`config.mk`:
```
export PLATFORM = ihp-sg13g2
export DESIGN_NAME = outbox_fifo_flat
export DESIGN_NICKNAME = d
export VERILOG_FILES = /design/src/rtl/hrm_pkg.sv /design/src/rtl/outbox_fifo_if.sv /design/src/rtl/outbox_mem.sv /design/src/rtl/outbox_fifo.sv /design/src/flat_wrapper.sv
export SDC_FILE = /design/constraint.sdc
export NUM_CORES = 1
export LEC_CHECK = 0
export ABC_AREA = 1
export BUFFER_PORTS_ARGS = -buffer_cell sg13g2_buf_2
export CELL_PAD_IN_SITES_DETAIL_PLACEMENT = 1
export CELL_PAD_IN_SITES_GLOBAL_PLACEMENT = 1
export CORE_MARGIN = 17
export CORE_UTILIZATION = 43
export CTS_CLUSTER_DIAMETER = 50
export DETAILED_ROUTE_END_ITERATION = 6
export HOLD_SLACK_MARGIN = 0.02
export PLACE_DENSITY = 0.9
export REMOVE_ABC_BUFFERS = 1
export SYNTH_ARGS = -nofsm -noshare
export SYNTH_HDL_FRONTEND = slang
export SYNTH_HIERARCHICAL = 1
export SYNTH_SLANG_ARGS = --single-unit
export TNS_END_PERCENT = 5
```
`constraint.sdc`:
```
create_clock -name clk -period 1.1 [get_ports clk]
set_input_delay 0.11 -clock clk [delete_from_list [all_inputs] [get_ports clk]]
set_output_delay 0.11 -clock clk [all_outputs]
set_load 0.05 [all_outputs]
```
`src/rtl/hrm_pkg.sv`:
```
// Shared HRM datapath definitions: data width, signed data type and default OUTBOX depth.
package hrm_pkg;

   localparam int unsigned DATA_W       = 8;
   localparam int unsigned OUTBOX_DEPTH = 8;

   typedef logic signed [DATA_W-1:0] data_t;

   // Occupancy counter width: must represent 0..depth inclusive.
   function automatic int unsigned cnt_w(input int unsigned depth);
      return $clog2(depth) + 1;
   endfunction

endpackage

```
`src/rtl/outbox_fifo_if.sv`:
```
// OUTBOX bundle: producer push, consumer valid/ready and status back to the control unit.
interface outbox_fifo_if
   import hrm_pkg::*;
#(
   parameter int unsigned WIDTH = DATA_W,
   parameter int unsigned DEPTH = OUTBOX_DEPTH
);
   localparam int unsigned CntW = cnt_w(DEPTH);

   logic [WIDTH-1:0] iR;
   logic             wO;
   logic             iClear;
   logic [WIDTH-1:0] oData;
   logic             oValid;
   logic             iReady;
   logic             oFull;
   logic             oEmpty;
   logic [CntW-1:0]  oCount;
   logic             oOverflow;

   modport master (
      output iR, wO, iClear, iReady,
      input  oData, oValid, oFull, oEmpty, oCount, oOverflow
   );

   modport slave (
      input  iR, wO, iClear, iReady,
      output oData, oValid, oFull, oEmpty, oCount, oOverflow
   );

endinterface

```
`src/rtl/outbox_mem.sv`:
```
// Register-array storage for the OUTBOX FIFO: one synchronous write port, one async read port.
module outbox_mem #(
   parameter int unsigned DEPTH = 8,
   parameter int unsigned WIDTH = 8
) (
   input  logic                     clk_i,
   input  logic                     we_i,
   input  logic [$clog2(DEPTH)-1:0] waddr_i,
   input  logic [WIDTH-1:0]         wdata_i,
   input  logic [$clog2(DEPTH)-1:0] raddr_i,
   output logic [WIDTH-1:0]         rdata_o
);

   logic [WIDTH-1:0] mem_q [DEPTH];

   // Contents are don't-care after reset, so the array carries no reset.
   always_ff @(posedge clk_i) begin
      if (we_i) begin
         mem_q[waddr_i] <= wdata_i;
      end
   end

   assign rdata_o = mem_q[raddr_i];

endmodule

```
`src/rtl/outbox_fifo.sv`:
```
// OUTBOX FIFO: buffers register R values for an external consumer, first-word fall-through.
module outbox_fifo
   import hrm_pkg::*;
#(
   parameter int unsigned DEPTH = OUTBOX_DEPTH,
   parameter int unsigned WIDTH = DATA_W
) (
   input  logic          clk,
   input  logic          rst_n,
   outbox_fifo_if.slave  bus
);

   localparam int unsigned PtrW = $clog2(DEPTH);
   localparam int unsigned CntW = cnt_w(DEPTH);

   logic [PtrW-1:0]  wr_ptr_q, wr_ptr_d;
   logic [PtrW-1:0]  rd_ptr_q, rd_ptr_d;
   logic [CntW-1:0]  count_q, count_d;
   logic             ovf_q, ovf_d;
   logic             full, empty, push, pop, mem_we;
   logic [WIDTH-1:0] rd_data;

   always_comb begin
      full  = (count_q == CntW'(DEPTH));
      empty = (count_q == '0);
      push  = bus.wO && !full;
      pop   = !empty && bus.iReady;

      wr_ptr_d = wr_ptr_q;
      rd_ptr_d = rd_ptr_q;
      count_d  = count_q;
      ovf_d    = ovf_q;
      mem_we   = 1'b0;

      // Clear wins over any push or pop in the same cycle.
      if (bus.iClear) begin
         wr_ptr_d = '0;
         rd_ptr_d = '0;
         count_d  = '0;
         ovf_d    = 1'b0;
      end else begin
         mem_we = push;
         if (push) wr_ptr_d = wr_ptr_q + PtrW'(1);
         if (pop)  rd_ptr_d = rd_ptr_q + PtrW'(1);
         count_d = count_q + CntW'(push) - CntW'(pop);
         if (bus.wO && full) ovf_d = 1'b1;
      end
   end

   always_ff @(posedge clk or negedge rst_n) begin
      if (!rst_n) begin
         wr_ptr_q <= '0;
         rd_ptr_q <= '0;
         count_q  <= '0;
         ovf_q    <= 1'b0;
      end else begin
         wr_ptr_q <= wr_ptr_d;
         rd_ptr_q <= rd_ptr_d;
         count_q  <= count_d;
         ovf_q    <= ovf_d;
      end
   end

   outbox_mem #(
      .DEPTH (DEPTH),
      .WIDTH (WIDTH)
   ) u_mem (
      .clk_i   (clk),
      .we_i    (mem_we),
      .waddr_i (wr_ptr_q),
      .wdata_i (bus.iR),
      .raddr_i (rd_ptr_q),
      .rdata_o (rd_data)
   );

   // Head is masked while empty so reset presents zero rather than stale memory.
   always_comb begin
      bus.oValid    = !empty;
      bus.oData     = empty ? '0 : rd_data;
      bus.oFull     = full;
      bus.oEmpty    = empty;
      bus.oCount    = count_q;
      bus.oOverflow = ovf_q;
   end

`ifndef SYNTHESIS
   always_ff @(posedge clk) begin
      if (rst_n && mem_we) begin
         $display("%t DEBUG OUTBOX=%h", $time, bus.iR);
      end
   end
`endif

`ifdef FORMAL
   a_count_max: assert property (@(posedge clk) disable iff (!rst_n)
      count_q <= CntW'(DEPTH));
   a_full_empty: assert property (@(posedge clk) disable iff (!rst_n)
      !(bus.oFull && bus.oEmpty));
   a_valid: assert property (@(posedge clk) disable iff (!rst_n)
      bus.oValid == !bus.oEmpty);
   a_data_known: assert property (@(posedge clk) disable iff (!rst_n)
      bus.oValid |-> !$isunknown(^bus.oData));
`endif

endmodule

```
`src/flat_wrapper.sv`:
```
// flat-port wrapper written by rule: the top's interface ports become plain ports
module outbox_fifo_flat import hrm_pkg::*;
#(
   parameter int unsigned DEPTH = OUTBOX_DEPTH,
   parameter int unsigned WIDTH = DATA_W
)
  (clk, rst_n, bus_iR, bus_wO, bus_iClear, bus_iReady, bus_oData, bus_oValid, bus_oFull, bus_oEmpty, bus_oCount, bus_oOverflow);
  outbox_fifo_if #(.WIDTH(WIDTH), .DEPTH(DEPTH)) bus_i ();
  input  logic clk;
  input  logic rst_n;
  input wire logic [$bits(bus_i.iR)-1:0] bus_iR;
  input wire logic [$bits(bus_i.wO)-1:0] bus_wO;
  input wire logic [$bits(bus_i.iClear)-1:0] bus_iClear;
  input wire logic [$bits(bus_i.iReady)-1:0] bus_iReady;
  output wire logic [$bits(bus_i.oData)-1:0] bus_oData;
  output wire logic [$bits(bus_i.oValid)-1:0] bus_oValid;
  output wire logic [$bits(bus_i.oFull)-1:0] bus_oFull;
  output wire logic [$bits(bus_i.oEmpty)-1:0] bus_oEmpty;
  output wire logic [$bits(bus_i.oCount)-1:0] bus_oCount;
  output wire logic [$bits(bus_i.oOverflow)-1:0] bus_oOverflow;
  assign bus_i.iR = bus_iR;
  assign bus_i.wO = bus_wO;
  assign bus_i.iClear = bus_iClear;
  assign bus_i.iReady = bus_iReady;
  assign bus_oData = bus_i.oData;
  assign bus_oValid = bus_i.oValid;
  assign bus_oFull = bus_i.oFull;
  assign bus_oEmpty = bus_i.oEmpty;
  assign bus_oCount = bus_i.oCount;
  assign bus_oOverflow = bus_i.oOverflow;
  outbox_fifo #(.DEPTH(DEPTH), .WIDTH(WIDTH)) u_core (.clk(clk), .rst_n(rst_n), .bus(bus_i));
endmodule
```
======== After elaboration in Yosys (flattened, before gate mapping) ========
Memories as Yosys holds them, arrays and structs flattened.
Cells that the tools add are included.
cells by class
  add/subtract/negate cells ............... 4
  reduce and logical (&&, ||, !) cells .... 9
  muxes and demuxes ....................... 11
  equal/unequal tests ..................... 1
operators with widths
  cell                                         count
  two-way mux 3 bit                            4
  two-way mux 8 bit                            1
  adder 3 x 1 -> 3 bit, second input constant  2
  nonzero test 2 bit                           3
  two-way mux 1 bit                            5
  adder 4 x 1 -> 4 bit                         1
  == test 4 bit, second input constant         1
  zero test 4 bit                              1
  two-way mux 4 bit                            1
  subtractor 4 x 1 -> 4 bit                    1
  logical AND 1 bit                            3
  zero test 1 bit                              2
storage, ports and cells
  output and inout bits ................... 16
  memories kept ........................... 1
  bits in writable memories ............... 64
  bits in registers ....................... 11
  logic and storage cells ................. 30
  bits of input ports ..................... 13
memories
  name                depth  bits a word  rd ports  clocked after memory_dff  wr ports  RTL line          source
  u_core.u_mem.mem_q  8      8            1         0                         1         outbox_mem.sv:14  logic [WIDTH-1:0] mem_q [DEPTH];

======== Depth between registers and ports, before layout ========
Gate-level depths: netlist of the first run.
  depth in word-level cells ............... 6
  depth in mapped cells ................... 11
  gate-level depth less buffers ........... 11

======== Hierarchy ========
The synthesis of the first run kept the hierarchy.
modules (own cells, without submodules)
  module       sequential area each (um2)  area each (um2)  cells each  instances
  outbox_mem   3135.3                      6054.7           423         1
  outbox_fifo  538.9                       1144.9           83          1

======== Least setup slack after synthesis of the first run ========
Ideal clock, no wire load.
  path type ............................... flip-flop to output port
  start ................................... reg u_core.count_q[2], in the netlist u_core/bus.oCount[2]
  end ..................................... out bus_oData[0]
  data required time ...................... 0.990 ns
  stages on the path, launching flop included .. 5
  setup slack ............................. -0.412 ns
  arrival time ............................ 1.402 ns
  path buffers ............................ 0
  cells stage by stage .................... dfrbpq_1 > nor2_1 > nand2_1 > inv_1 > nor2b_1
on the way
  cells in the longest elaborated chain, start to end .. 2
RTL lines
  what                      RTL line            source
  start: declaration        outbox_fifo.sv:18   logic [CntW-1:0] count_q, count_d;
  start signal: assignment  outbox_fifo.sv:59   count_q <= count_d;
  zero test 4 bit           outbox_fifo.sv:25   empty = (count_q == '0);
  net bus_oEmpty            flat_wrapper.sv:18  output wire logic [$bits(bus_i.oEmpty)-1:0] bus_oEmpty;
  two-way mux 8 bit         outbox_fifo.sv:79   bus.oData = empty ? '0 : rd_data;
  end: declaration          flat_wrapper.sv:15  output wire logic [$bits(bus_i.oData)-1:0] bus_oData;
The timed path passes the listed nets, and every way through them passes these cells.

======== Worst setup path after layout of the first run ========
  start ................................... reg u_core.rd_ptr_q[2]
  end ..................................... out bus_oData[2]
on the way
  cells in the longest elaborated chain, start to end .. 2
RTL lines
  what                      RTL line           source
  start: declaration        outbox_fifo.sv:17  logic [PtrW-1:0] rd_ptr_q, rd_ptr_d;
  start signal: assignment  outbox_fifo.sv:58  rd_ptr_q <= rd_ptr_d;
  memory read (8 x 8 bit)   -
  net u_core.rd_data[2]     outbox_fifo.sv:21  logic [WIDTH-1:0] rd_data;
  two-way mux 8 bit         outbox_fifo.sv:79
The timed path passes the listed nets, and every way through them passes these cells.

==> key figures, run 1 <==
Status
  • Status: finished with violations
  • Failing checks: fanout limit, setup timing

Run
  • Max cap viols: 0

Floorplanning
  • Initial core utilization: 0.4487
  • I/O pin count: 29
  • Site Rows: 33
  • Die Ht: 163.4 um
  • Die X: 163.4 um
  • Die area: roughly 0.027 sq mm
  • Tap cell count: 0
  • Core Area: 0.01605 sq mm

Place
  • Final HPWL DP: between 10000 and 15000 um
  • PortBufs: 28
  • Gpl congestion: approximately 0.45

STA
  • Unrepaired setup endpoints after global routing: yes
  • Worst slew pin tran: about 0.29 ns
  • Skew final: 0.008711 ns
  • Fin. max-slew vios: 0
  • Setup Total Neg Slack: -7.521 ns
  • Hold_ws: 0.07474 ns
  • Fin. Hold Viols: 0
  • Min cycle time layout: ~1.5 ns
  • Tcrit/Tclk final: 1.348
  • # setup viols final: 73
  • Max-fanout violation count: 1
  • Fmax: 674.5 MHz
  • Headroom to the max-slew limit: 0.8854
  • Worst setup margin: -0.3825 ns

Synth
  • Post-synthesis compound-gate area fraction: 0.1074
  • Post-synthesis simple-gate area fraction: 0.2865
  • XOR/XNOR Fraction of Synth Area: 0.006048
  • Mux cell area share after synthesis: 0
  • Mapped Cells: 506
  • Yosys cell types: 24
  • Syn_area_per_cell: 14.23 sq um
  • Synthesized cell area: 0.007200 sq mm
  • Number of synthesized register bits: 75
  • Prevailing post-synth register cell: dfrbpq_1
  • Combinational family with the most area after synthesis: simple AND/OR/NAND/NOR gates
  • Synthesis warning total: 5
  • Seq/Total Area, Yosys: 0.5103

Detailed routing
  • WL final: approximately 21000 um
  • Post-DRT Antenna Nets: 0
  • DRC Markers: 0
  • DR vias: 4199
  • Routed length per instance: 31.53 um
  • WL Metal3: 7498 um
  • Routed Metal4 length: approximately 2100 um
  • Pre-antenna DRT Iters: 5
  • Initial DRC count: ~400
  • DRT Metal2 WL: 11520 um
  • DR top layer: Metal5
  • Routed vias/inst: between 6 and 7

Power
  • Pleak: 390.5 nW
  • PD cells: 1098 mW/mm^2
  • Worst VDD drop: 17660 uV

Clock network
  • Clk Latency, worst-skew pair: 0.35 ns
  • Clock transition at path regs: 0.04 ns
  • Clk sinks: 75
  • CTS tree: done
  • CTS buffer count: 17
  • Clock buffer depth: 2
  • H-tree depth: 4
  • CTS root buf: buf_4

Setup path
  • Critical Path RT: ~1 ns
  • Largest stage delay, worst path: 0.24 ns
  • Worst-path cell with the longest stage delay: dfrbpq_2
  • Startpoint types: register
  • Crit end category: output port
  • R2R depth: 9
  • Critical Path AT: 1.37 ns
  • Critical path class: register to output port
  • Crit-path max FO: 6
  • CP cell instances: buf_8 -> nor2_1 -> nor2b_1 -> nand2_1 -> nand2_1 -> nand2_2 -> nand2_2 -> nor2b_2 -> buf_8

Layout
  • Area Growth Syn to Fin: 33.01%
  • Commonest non-fill, non-tap cell in the layout: nand2_1
  • Fraction of layout cells with a size suffix above 1: 0.2846
  • NumNets Final: 681
  • Ant diodes: 0
  • Most frequent cells in the layout: nand2_1, dfrbpq_1, tiehi

Global routing
  • First-pass GRT wire length: slightly above 30000 um
  • Largest net degree at the start of global routing: 17
  • Initial antenna violation count: 0
  • Total grt overflow: 0
  • Tot GR Track Use: 0.1033
  • Vias in the first global route: roughly 4100

Worst hold path
  • Hold Path Class: input pin to register
  • Worst Hold Depth: 3
==> worst max-delay path, delay by kind of cell, from the launching register on <==
family,cells,cell delay [ns]
DFF,1,0.24
buffers and inverters,2,0.23
and+or+nand+nor,7,0.57
==> repair_timing <==
| item | in CTS | in global routing |
|---|---|---|
| endpoints found under the hold margin | 14 | 0 |
| setup endpoints to repair | 72 | 78 |
| pin swaps | 7 | 12 |
| resized for setup | 75 | 62 |
| hold buffers | 10 | 0 |
| setup buffers | 2 | 1 |
==> where the power goes <==
part / internal, mW / switching [mW]
combinational: 1.55 / 2.14
sequential: 4.58 / 0.316
clock: 1.11 / 0.809
==> synth_stat cells, types with 5 or more instances <==
| master | instances | share of area |
|---|---|---|
| nor3_1 | 5 | 0.0063 |
| buf_2 | 10 | 0.013 |
| nor2_1 | 30 | 0.030 |
| buf_4 | 6 | 0.012 |
| inv_1 | 62 | 0.047 |
| o21ai_1 | 53 | 0.067 |
| nand2_2 | 7 | 0.011 |
| nor2b_1 | 19 | 0.024 |
| nand3_1 | 22 | 0.028 |
| a21oi_1 | 29 | 0.037 |
| nand2b_1 | 17 | 0.021 |
| nand2_1 | 147 | 0.15 |
| dfrbpq_1 | 75 | 0.51 |
==> per-layer routing <==
layer | GRT usage | vias to the layer above
Metal4 | 0.01027 | 6
Metal2 | 0.2928 | 2025
Metal5 | 0 | -
Metal3 | 0.1304 | 273
Metal1 | - | 1895
==> cell type report <==
cell class                      instances  area [sq um]
Fill cell                            1103          6470
Sequential cell                        75          3683
Multi-Input combinational cell        344          3143
Timing Repair Buffer                  101          1493
Tie cell                               64         464.5
Clock buffer                           17         391.9
Inverter                               65         373.8
Clock inverter                          5         27.22
==> through the flow <==
stage          instances  setup slack, ns  total power [mW]    util  cell area [sq um]
2_1_floorplan        548          -0.4666             6.616       -               7377
3_5_place_dp         636         -0.08491             7.565  0.5154               8270
5_1_grt              671          -0.4737             10.95  0.5968               9576
6_report             671          -0.3825             10.52  0.5968               9576
4_1_cts              670          -0.3000             10.05  0.5780               9275
3_3_place_gp         636         -0.01370             7.403  0.5154               8270
==> cells by family (layout without fill, tap and decap cells) <==
logic type                after synthesis  count (layout)
buffers and inverters                  86             188
other                                   1              64
DFF                                    75              75
xor gates and xnor gates                3               3
AOI/OAI and AO/OA                      84              84
and+or+nand+nor                       257             257
==> sequential cells by signal (all words and copies together) (netlist names) <==
name and flops:
u_core/bus.oOverflow 1, u_core/wr_ptr_q 3, u_core/bus.oCount 4, u_core/u_mem/mem_q 64
u_core/rd_ptr_q 3
==> path summary, 6_finish.rpt <==
kind	slack, ns	from	end
worst max-delay path	-0.38	u_core/rd_ptr_q[2]$_DFFE_PN0P_	bus_oData[2]
worst min-delay path	0.07	bus_iClear	u_core/rd_ptr_q[0]$_DFFE_PN0P_
worst max register to register	-0.17	u_core/bus.oCount[3]$_DFF_PN0_	u_core/u_mem/mem_q[4][6]$_DFFE_PP_
worst min register to register	0.29	u_core/u_mem/mem_q[1][1]$_DFFE_PP_	u_core/u_mem/mem_q[1][1]$_DFFE_PP_
max in group asynchronous	0.40	rst_n	u_core/rd_ptr_q[2]$_DFFE_PN0P_
min in group asynchronous	0.40	rst_n	u_core/bus.oCount[0]$_DFF_PN0_
No activity file was read; power rests on OpenSTA's default activity.
==> run 2, diff against run 1 <==
PLACE_DENSITY = unset   (was 0.9)
PLACE_DENSITY_LB_ADDON = 0.2   (was unset)
==> key figures, run 2 (synthesis gave the netlist of run 1 again) <==
Setup path
  • Crit end category: output port (unchanged)
  • Largest stage delay, worst path: 0.23 ns (was 0.24 ns)
  • CP delay by family, top: simple AND/OR/NAND/NOR gates (unchanged)
  • Worst-path cell with the longest stage delay: dfrbpq_2 (unchanged)
  • Critical Path RT: 0.99 ns (about the same)
  • Worst Path Buf+Inv: 2 (unchanged)
  • Critical path class: register to output port (unchanged)
  • CP cell instances: buf_4 -> nor2_1 -> nor2b_1 -> nand2_2 -> nand2_1 -> nand2_1 -> nand2_1 -> nor2b_2 -> buf_8 (was buf_8 -> nor2_1 -> nor2b_1 -> nand2_1 -> nand2_1 -> nand2_2 -> nand2_2 -> nor2b_2 -> buf_8)
  • Critical Path AT: 1.25 ns (was 1.37 ns)
  • CP most frequent cell: nand2_1
  • Startpoint types: register (unchanged)
  • Crit-path max FO: 6 (unchanged)

Global routing
  • Vias in the first global route: 3747 (was 4112)
  • Tot GR Track Use: 0.07899 (was 0.1033)
  • GR Util Metal2: 0.2055 (was 0.2928)
  • Total grt overflow: 0 (unchanged)
  • GRT Metal4 Usage: 0.001199 (was 0.01027)
  • Initial antenna violation count: 0 (unchanged)
  • Metal3 GRT Util: 0.1190 (was 0.1304)
  • First-pass GRT wire length: 23770 um (was 30180 um)
  • Grt peak-use layer: Metal2 (unchanged)
  • Largest net degree at the start of global routing: 17 (unchanged)

Floorplanning
  • Die Ht: 163.4 um (unchanged)
  • Core Area: 0.01605 sq mm (unchanged)
  • Die area: 0.02670 sq mm (unchanged)
  • I/O pin count: 29 (unchanged)
  • Tap cell count: 0 (unchanged)
  • Site Rows: 33 (unchanged)
  • Die X: 163.4 um (unchanged)
  • Initial core utilization: 0.4487 (unchanged)

STA
  • Fin. Hold Viols: 0 (unchanged)
  • Min cycle time layout: 1.365 ns (was 1.483 ns)
  • Fmax: 732.6 MHz (was 674.5 MHz)
  • Worst slew pin tran: 0.2671 ns (was 0.2873 ns)
  • Hold_ws: 0.07298 ns (was 0.07474 ns)
  • Worst setup margin: -0.2650 ns (was -0.3825 ns)
  • Unrepaired setup endpoints after global routing: yes (unchanged)
  • # setup viols final: 22 (was 73)
  • Headroom to the max-slew limit: 0.8935 (was 0.8854)
  • Fin. max-slew vios: 0 (unchanged)
  • Max-fanout violation count: 1 (unchanged)
  • Tcrit/Tclk final: 1.241 (was 1.348)
  • Skew final: 0.002615 ns (was 0.008711 ns)

Place
  • Final HPWL DP: 11020 um (was 11690 um)
  • Gpl congestion: 0.4866 (was 0.4531)
  • PortBufs: 28 (unchanged)

Run
  • Max cap viols: 0 (unchanged)

Power
  • Reg power frac: 0.486 (was 0.466)
  • Clock power share: 0.187 (was 0.183)
  • Switching pwr: 2.771 mW (was 3.268 mW)
  • Switching fraction of total power: 0.2799 (was 0.3107)
  • P_int: 7.127 mW (was 7.251 mW)
  • Worst VDD drop: 17630 uV (was 17660 uV)
  • PD cells: 1064 mW/mm^2 (was 1098 mW/mm^2)
  • Pwr Total: 9.898 mW (was 10.52 mW)
  • Logic pwr share: 0.327 (was 0.352)
  • Pleak: 413.7 nW (was 390.5 nW)

Layout
  • # fillers: 1121 (was 1103)
  • Ant diodes: 0 (unchanged)
  • Most frequent cells in the layout: nand2_1, dfrbpq_1, inv_1 (was nand2_1, dfrbpq_1, tiehi)
  • Most flop-heavy register: u_core/u_mem/mem_q (unchanged)
  • Max reg flops: 64 (unchanged)
  • NumNets Final: 675 (was 681)
  • Commonest non-fill, non-tap cell in the layout: nand2_1 (unchanged)
  • Fraction of layout cells with a size suffix above 1: 0.2030 (was 0.2846)
  • Area Growth Syn to Fin: 29.26% (was 33.01%)

Detailed routing
  • DRC Markers: 0 (unchanged)
  • Routed length per instance: 21.90 um (was 31.53 um)
  • Post-DRT Antenna Nets: 0 (unchanged)
  • DR vias: 3485 (was 4199)
  • Routed vias/inst: 5.241 (was 6.258)
  • Initial DRC count: 111 (was 402)
  • Pre-antenna DRT Iters: 4 (was 5)
  • WL Metal3: 5931 um (was 7498 um)
  • WL final: 14560 um (was 21160 um)
  • Routed Metal4 length: 260 um (was 2115 um)
  • DRT Metal2 WL: 8370 um (was 11520 um)

Clock network
  • CTS buffer count: 17 (unchanged)
  • H-tree depth: 4 (unchanged)
  • CTS tree: done (unchanged)
  • Clock buffer depth: 2 (unchanged)
  • Clk sinks: 75 (unchanged)
  • Clock transition at path regs: 0.03 ns (was 0.04 ns)
  • Post-CTS setup buffer count: 0 (was 2)
  • Clk Latency, worst-skew pair: 0.34 ns (was 0.35 ns)
  • CTS root buf: buf_4 (unchanged)

Worst hold path
  • Hold Path Class: input pin to register (unchanged)

Status
  • Status: finished with violations (unchanged)
  • Failing checks: fanout limit, setup timing (unchanged)
==> run 2: cell count changes in the layout (fill, tap and decap cells not counted), moves of 3 or more <==
cell	previous run	this run
nor2_1	15	27
a21oi_1	20	25
buf_2	34	26
dfrbpq_1	70	73
a21oi_2	11	6
nor2_2	19	7
nor2b_2	13	10
buf_4	15	18
dfrbpq_2	5	2
nand2_1	114	137
nor2b_1	8	11
nand2_2	40	17
inv_1	63	66
==> run 2: worst reg2reg max path, stage delays in order, from the launching register on <==
cell and delay, ns:
dfrbpq_2 0.19, inv_2 0.03, nor2_2 0.03, nand2_2 0.04, nand2_2 0.07, nor2_2 0.08
nor2b_2 0.14, nand3_1 0.10, buf_4 0.12, buf_4 0.09, o21ai_1 0.10
==> run 2: metal layers <==
metal	part of all wire	up-vias
Metal5	0	-
Metal4	0.018	2
Metal3	0.41	55
Metal2	0.57	1543
Metal1	-	1885
==> run 2: path summary, 6_finish.rpt <==
| check | startpoint | to | slack [ns] | cells after the start |
|---|---|---|---|---|
| max in group asynchronous | rst_n | u_core/rd_ptr_q[0]$_DFFE_PN0P_ | 0.52 | 3 |
| hold / removal | bus_iClear | u_core/bus.oCount[0]$_DFF_PN0_ | 0.07 | 3 |
| setup reg to reg | u_core/bus.oCount[3]$_DFF_PN0_ | u_core/u_mem/mem_q[4][3]$_DFFE_PP_ | -0.04 | 10 |
| hold reg to reg | u_core/u_mem/mem_q[1][6]$_DFFE_PP_ | u_core/u_mem/mem_q[1][6]$_DFFE_PP_ | 0.29 | 2 |
| min in group asynchronous | rst_n | u_core/bus.oCount[3]$_DFF_PN0_ | 0.37 | 2 |
| setup / recovery | u_core/rd_ptr_q[2]$_DFFE_PN0P_ | bus_oData[1] | -0.26 | 9 |
==> run 2: final cells by class <==
| class | instances | area (sq um) | area share |
|---|---|---|---|
| clock inverters | 5 | 27.22 | 0.002925 |
| inverters | 65 | 364.7 | 0.03919 |
| repair buffers | 95 | 1403 | 0.1507 |
| multi-input cells | 344 | 2977 | 0.3199 |
| clock buffers | 17 | 391.9 | 0.04211 |
| tie cells | 64 | 464.5 | 0.04991 |
| flip-flops and latches | 75 | 3678 | 0.3952 |
==> run 2: through the flow <==
step	std cells	instance area (sq um)	setup slack [ns]	setup TNS [ns]	util
after floorplan	548	7377	-0.4666	-20.90	-
after global placement	633	8314	0.009505	0	0.5181
after detailed placement	633	8314	-0.04300	-0.7271	0.5181
after CTS	665	9161	-0.2748	-2.390	0.5709
after global routing	665	9306	-0.3712	-7.239	0.5799
final	665	9306	-0.2650	-2.243	0.5799
==> run 2: power by group through the flow <==
stage                     combinational (mW)  clock (mW)  sequential (mW)
after floorplan                         1.68           0             4.93
final                                   3.24        1.85             4.81
after CTS                               3.21        1.89             4.81
after global placement                  2.67           0             4.82
after global routing                    3.55        2.00             4.86
after detailed placement                2.77           0             4.84
==> run 2: timing repair <==
action,4_1_cts,5_1_grt
setup endpoints to repair,59,71
hold buffers,10,0
hold endpoints to repair,16,0
pin swaps,0,9
gates resized for setup,46,24
==> run 3, diff against run 2 <==
BUFFER_PORTS_ARGS = -buffer_cell sg13g2_buf_4   (was -buffer_cell sg13g2_buf_2)
SYNTH_HIERARCHICAL = unset   (was 1)
==> key figures, run 3 <==
Setup path
  • R2R depth: 11 (was 10)
  • Startpoint types: register (unchanged)
  • Critical Path AT: 1.24 ns (was 1.25 ns)
  • Crit-path max FO: 4 (was 6)
  • Critical Path RT: 0.99 ns (about the same)
  • Crit end category: output port (unchanged)
  • Critical path class: register to output port (unchanged)

Synth
  • Post-synthesis compound-gate area fraction: 0.2059 (was 0.1074)
  • Area share of the leading cell type in the synthesized netlist: 0.5560 (was 0.5103)
  • Number of synthesized register bits: 75 (unchanged)
  • Syn_area_per_cell: 15.88 sq um (was 14.23 sq um)
  • Post-synth top cells: o21ai_1, dfrbpq_1, nand2_1 (was nand2_1, dfrbpq_1, inv_1)
  • Synthesis warning total: 1 (was 5)
  • Combinational family with the most area after synthesis: compound AO/OA/AOI/OAI gates (was simple AND/OR/NAND/NOR gates)
  • Mux cell area share after synthesis: 0.01098 (was 0)
  • Area leader, netlist: dfrbpq_1 (unchanged)
  • Mapped Cells: 416 (was 506)
  • Post-synthesis simple-gate area fraction: 0.1518 (was 0.2865)
  • Largest cells by area after synthesis: dfrbpq_1, o21ai_1, nand2_1 (was dfrbpq_1, nand2_1, o21ai_1)
  • Most common cell in the netlist: o21ai_1 (was nand2_1)
  • Synthesized cell area: 0.006608 sq mm (was 0.007200 sq mm)
  • Prevailing post-synth register cell: dfrbpq_1 (unchanged)
  • XOR/XNOR Fraction of Synth Area: 0.004393 (was 0.006048)
  • Yosys cell types: 29 (was 24)
  • Seq/Total Area, Yosys: 0.5560 (was 0.5103)

Layout
  • Most flop-heavy register: u_core.u_mem.mem_q (was u_core/u_mem/mem_q)
  • Area Growth Syn to Fin: 36.00% (was 29.26%)
  • Ant diodes: 0 (unchanged)
  • NumNets Final: 591 (was 675)
  • Final std cells w/o fill: 581 (was 665)
  • Max reg flops: 64 (unchanged)
  • # fillers: 1008 (was 1121)
  • Commonest non-fill, non-tap cell in the layout: o21ai_1 (was nand2_1)
  • Fraction of layout cells with a size suffix above 1: 0.2530 (was 0.2030)
  • Most frequent cells in the layout: o21ai_1, dfrbpq_1, tiehi (was nand2_1, dfrbpq_1, inv_1)

STA
  • Fmax: 741.5 MHz (was 732.6 MHz)
  • Worst slew pin tran: 0.2477 ns (was 0.2671 ns)
  • Tcrit/Tclk final: 1.226 (was 1.241)
  • Worst setup margin: -0.2486 ns (was -0.2650 ns)
  • Fin. Hold Viols: 0 (unchanged)
  • Setup Total Neg Slack: -2.237 ns (was -2.243 ns)
  • Fin. max-slew vios: 0 (unchanged)
  • Headroom to the max-slew limit: 0.9012 (was 0.8935)
  • Unrepaired setup endpoints after global routing: yes (unchanged)
  • # setup viols final: 29 (was 22)
  • Max-fanout violation count: 1 (unchanged)
  • Min cycle time layout: 1.349 ns (was 1.365 ns)
  • Skew final: 0.002786 ns (was 0.002615 ns)

Status
  • Failing checks: fanout limit, setup timing (unchanged)
  • Status: finished with violations (unchanged)

Detailed routing
  • DR vias: 3212 (was 3485)
  • Post-DRT Antenna Nets: 0 (unchanged)
  • Pre-antenna DRT Iters: 4 (unchanged)
  • Initial DRC count: 153 (was 111)
  • DRC Markers: 0 (unchanged)
  • WL final: 14310 um (was 14560 um)
  • Routed vias/inst: 5.528 (was 5.241)
  • Routed length per instance: 24.62 um (was 21.90 um)

Power
  • Worst VDD drop: 15370 uV (was 17630 uV)
  • Clock power share: 0.187 (about the same)
  • Switching fraction of total power: 0.2785 (was 0.2799)
  • Switching pwr: 2.770 mW (was 2.771 mW)
  • PD cells: 1107 mW/mm^2 (was 1064 mW/mm^2)
  • Pleak: 370.4 nW (was 413.7 nW)
  • P_int: 7.175 mW (was 7.127 mW)
  • Reg power frac: 0.497 (was 0.486)
  • Logic pwr share: 0.317 (was 0.327)

Place
  • Dpl cells: 543 (was 633)
  • PortBufs: 28 (unchanged)
  • Gpl congestion: 0.4737 (was 0.4866)
  • Final HPWL DP: 10640 um (was 11020 um)

Floorplanning
  • Die area: 0.02495 sq mm (was 0.02670 sq mm)
  • Initial core utilization: 0.4429 (was 0.4487)
  • Core Area: 0.01492 sq mm (was 0.01605 sq mm)
  • Die X: 158.0 um (was 163.4 um)
  • Tap cell count: 0 (unchanged)
  • Site Rows: 32 (was 33)
  • I/O pin count: 29 (unchanged)
  • Die Ht: 158.0 um (was 163.4 um)

Clock network
  • Clock buffer depth: 2 (unchanged)
  • Clk sinks: 75 (unchanged)
  • Clk Latency, worst-skew pair: 0.33 ns (was 0.34 ns)
  • CTS root buf: buf_4 (unchanged)
  • CTS tree: done (unchanged)
  • CTS buffer count: 17 (unchanged)
  • H-tree depth: 4 (unchanged)
  • Clock transition at path regs: 0.03 ns (about the same)

Worst hold path
  • Hold Path Class: register to register (was input pin to register)
  • Worst Hold Depth: 2 (was 3)

Global routing
  • Initial antenna violation count: 0 (unchanged)
  • Vias in the first global route: 3361 (was 3747)
  • Largest net degree at the start of global routing: 17 (unchanged)
  • First-pass GRT wire length: 22280 um (was 23770 um)
  • Total grt overflow: 0 (unchanged)
  • Tot GR Track Use: 0.08120 (was 0.07899)

Run
  • Max cap viols: 0 (unchanged)
==> run 3: cell count changes in the layout (fill, tap and decap cells not counted), sizes merged, moves of 4 or more <==
| cell | previous run | this run |
|---|---|---|
| nand2 | 154 | 70 |
| o21ai | 53 | 78 |
| a21oi | 31 | 53 |
| nor2b | 21 | 2 |
| nand2b | 19 | 3 |
| nand3 | 22 | 6 |
| inv | 70 | 55 |
| a21o | 0 | 7 |
| a22oi | 0 | 4 |
| mux2 | 0 | 4 |
==> run 3: through the flow <==
step           hold WS [ns]  utilization  area (sq um)  worst slack (ns)  total power, mW
2_1_floorplan        0.1659            -          6882           -0.6226            6.483
3_3_place_gp         0.2741       0.5226          7798          -0.01251            7.411
3_5_place_dp         0.2779       0.5226          7798          -0.07501            7.508
4_1_cts              0.2921       0.5818          8682           -0.2297            9.734
5_1_grt              0.3022       0.6023          8987           -0.3612            10.42
6_report             0.2872       0.6023          8987           -0.2486            9.945
==> run 3: layout make-up <==
| class | count | area [sq um] | share of cell area |
|---|---|---|---|
| flip-flops and latches | 75 | 3685 | 0.4101 |
| clock inverters | 5 | 27.22 | 0.003028 |
| repair buffers | 97 | 1490 | 0.1658 |
| tie cells | 64 | 464.5 | 0.05169 |
| clock buffers | 17 | 391.9 | 0.04361 |
| inverters | 50 | 295.7 | 0.03291 |
| multi-input cells | 273 | 2633 | 0.2930 |
==> run 3: final timing paths <==
path,start,slack [ns],end
max,u_core.rd_ptr_q[0]$_DFFE_PN0P_,-0.25,bus_oData[3]
min,u_core.u_mem.mem_q[3][7]$_DFFE_PP_,0.29,u_core.u_mem.mem_q[3][7]$_DFFE_PP_
max reg2reg,u_core.bus.oCount[0]$_DFF_PN0_,-0.08,u_core.u_mem.mem_q[2][1]$_DFFE_PP_
min reg2reg,u_core.u_mem.mem_q[3][7]$_DFFE_PP_,0.29,u_core.u_mem.mem_q[3][7]$_DFFE_PP_
max in group asynchronous,rst_n,0.48,u_core.rd_ptr_q[1]$_DFFE_PN0P_
min in group asynchronous,rst_n,0.34,u_core.bus.oCount[3]$_DFF_PN0_
==> run 3: power groups by stage <==
stage	Combinational, mW	Clock (mW)	Sequential, mW
after floorplan	1.48	0	5.00
after global placement	2.49	0	4.92
after detailed placement	2.55	0	4.95
after CTS	2.92	1.89	4.92
after global routing	3.41	2.01	4.99
final	3.15	1.86	4.94
==> run 3: logic make-up after synthesis <==
| logic type | Yosys count |
|---|---|
| AO/OA/AOI/OAI | 144 |
| XOR/XNOR | 2 |
| buffers and inverters | 67 |
| flip-flops | 75 |
| multiplexers | 4 |
| other | 1 |
| AND/OR/NAND/NOR | 123 |
==> run 3: repair_timing <==
action / CTS / global route
hold endpoints to repair: 23 / 0
hold buffers: 12 / 0
setup buffers: 3 / 1
pin swaps: 4 / 13
setup endpoints to repair: 52 / 78
resized for setup: 45 / 54
==> run 3: worst max-delay path, stage by stage, from the launching register on <==
cell and delay, ns:
dfrbpq_2 0.20, buf_4 0.08, buf_2 0.10, a21oi_2 0.08, o21ai_1 0.09, a21o_1 0.14, a21oi_2 0.10, buf_8 0.11
==> run 3: metal layers <==
| layer | wire, um | GRT usage | share of wire | vias to the layer above |
|---|---|---|---|---|
| Metal5 | 0 | 0 | 0 | - |
| Metal4 | 331 | 0 | 0.023 | 0 |
| Metal3 | 5915 | 0.1246 | 0.41 | 48 |
| Metal2 | 8060 | 0.2097 | 0.56 | 1461 |
| Metal1 | - | - | - | 1703 |
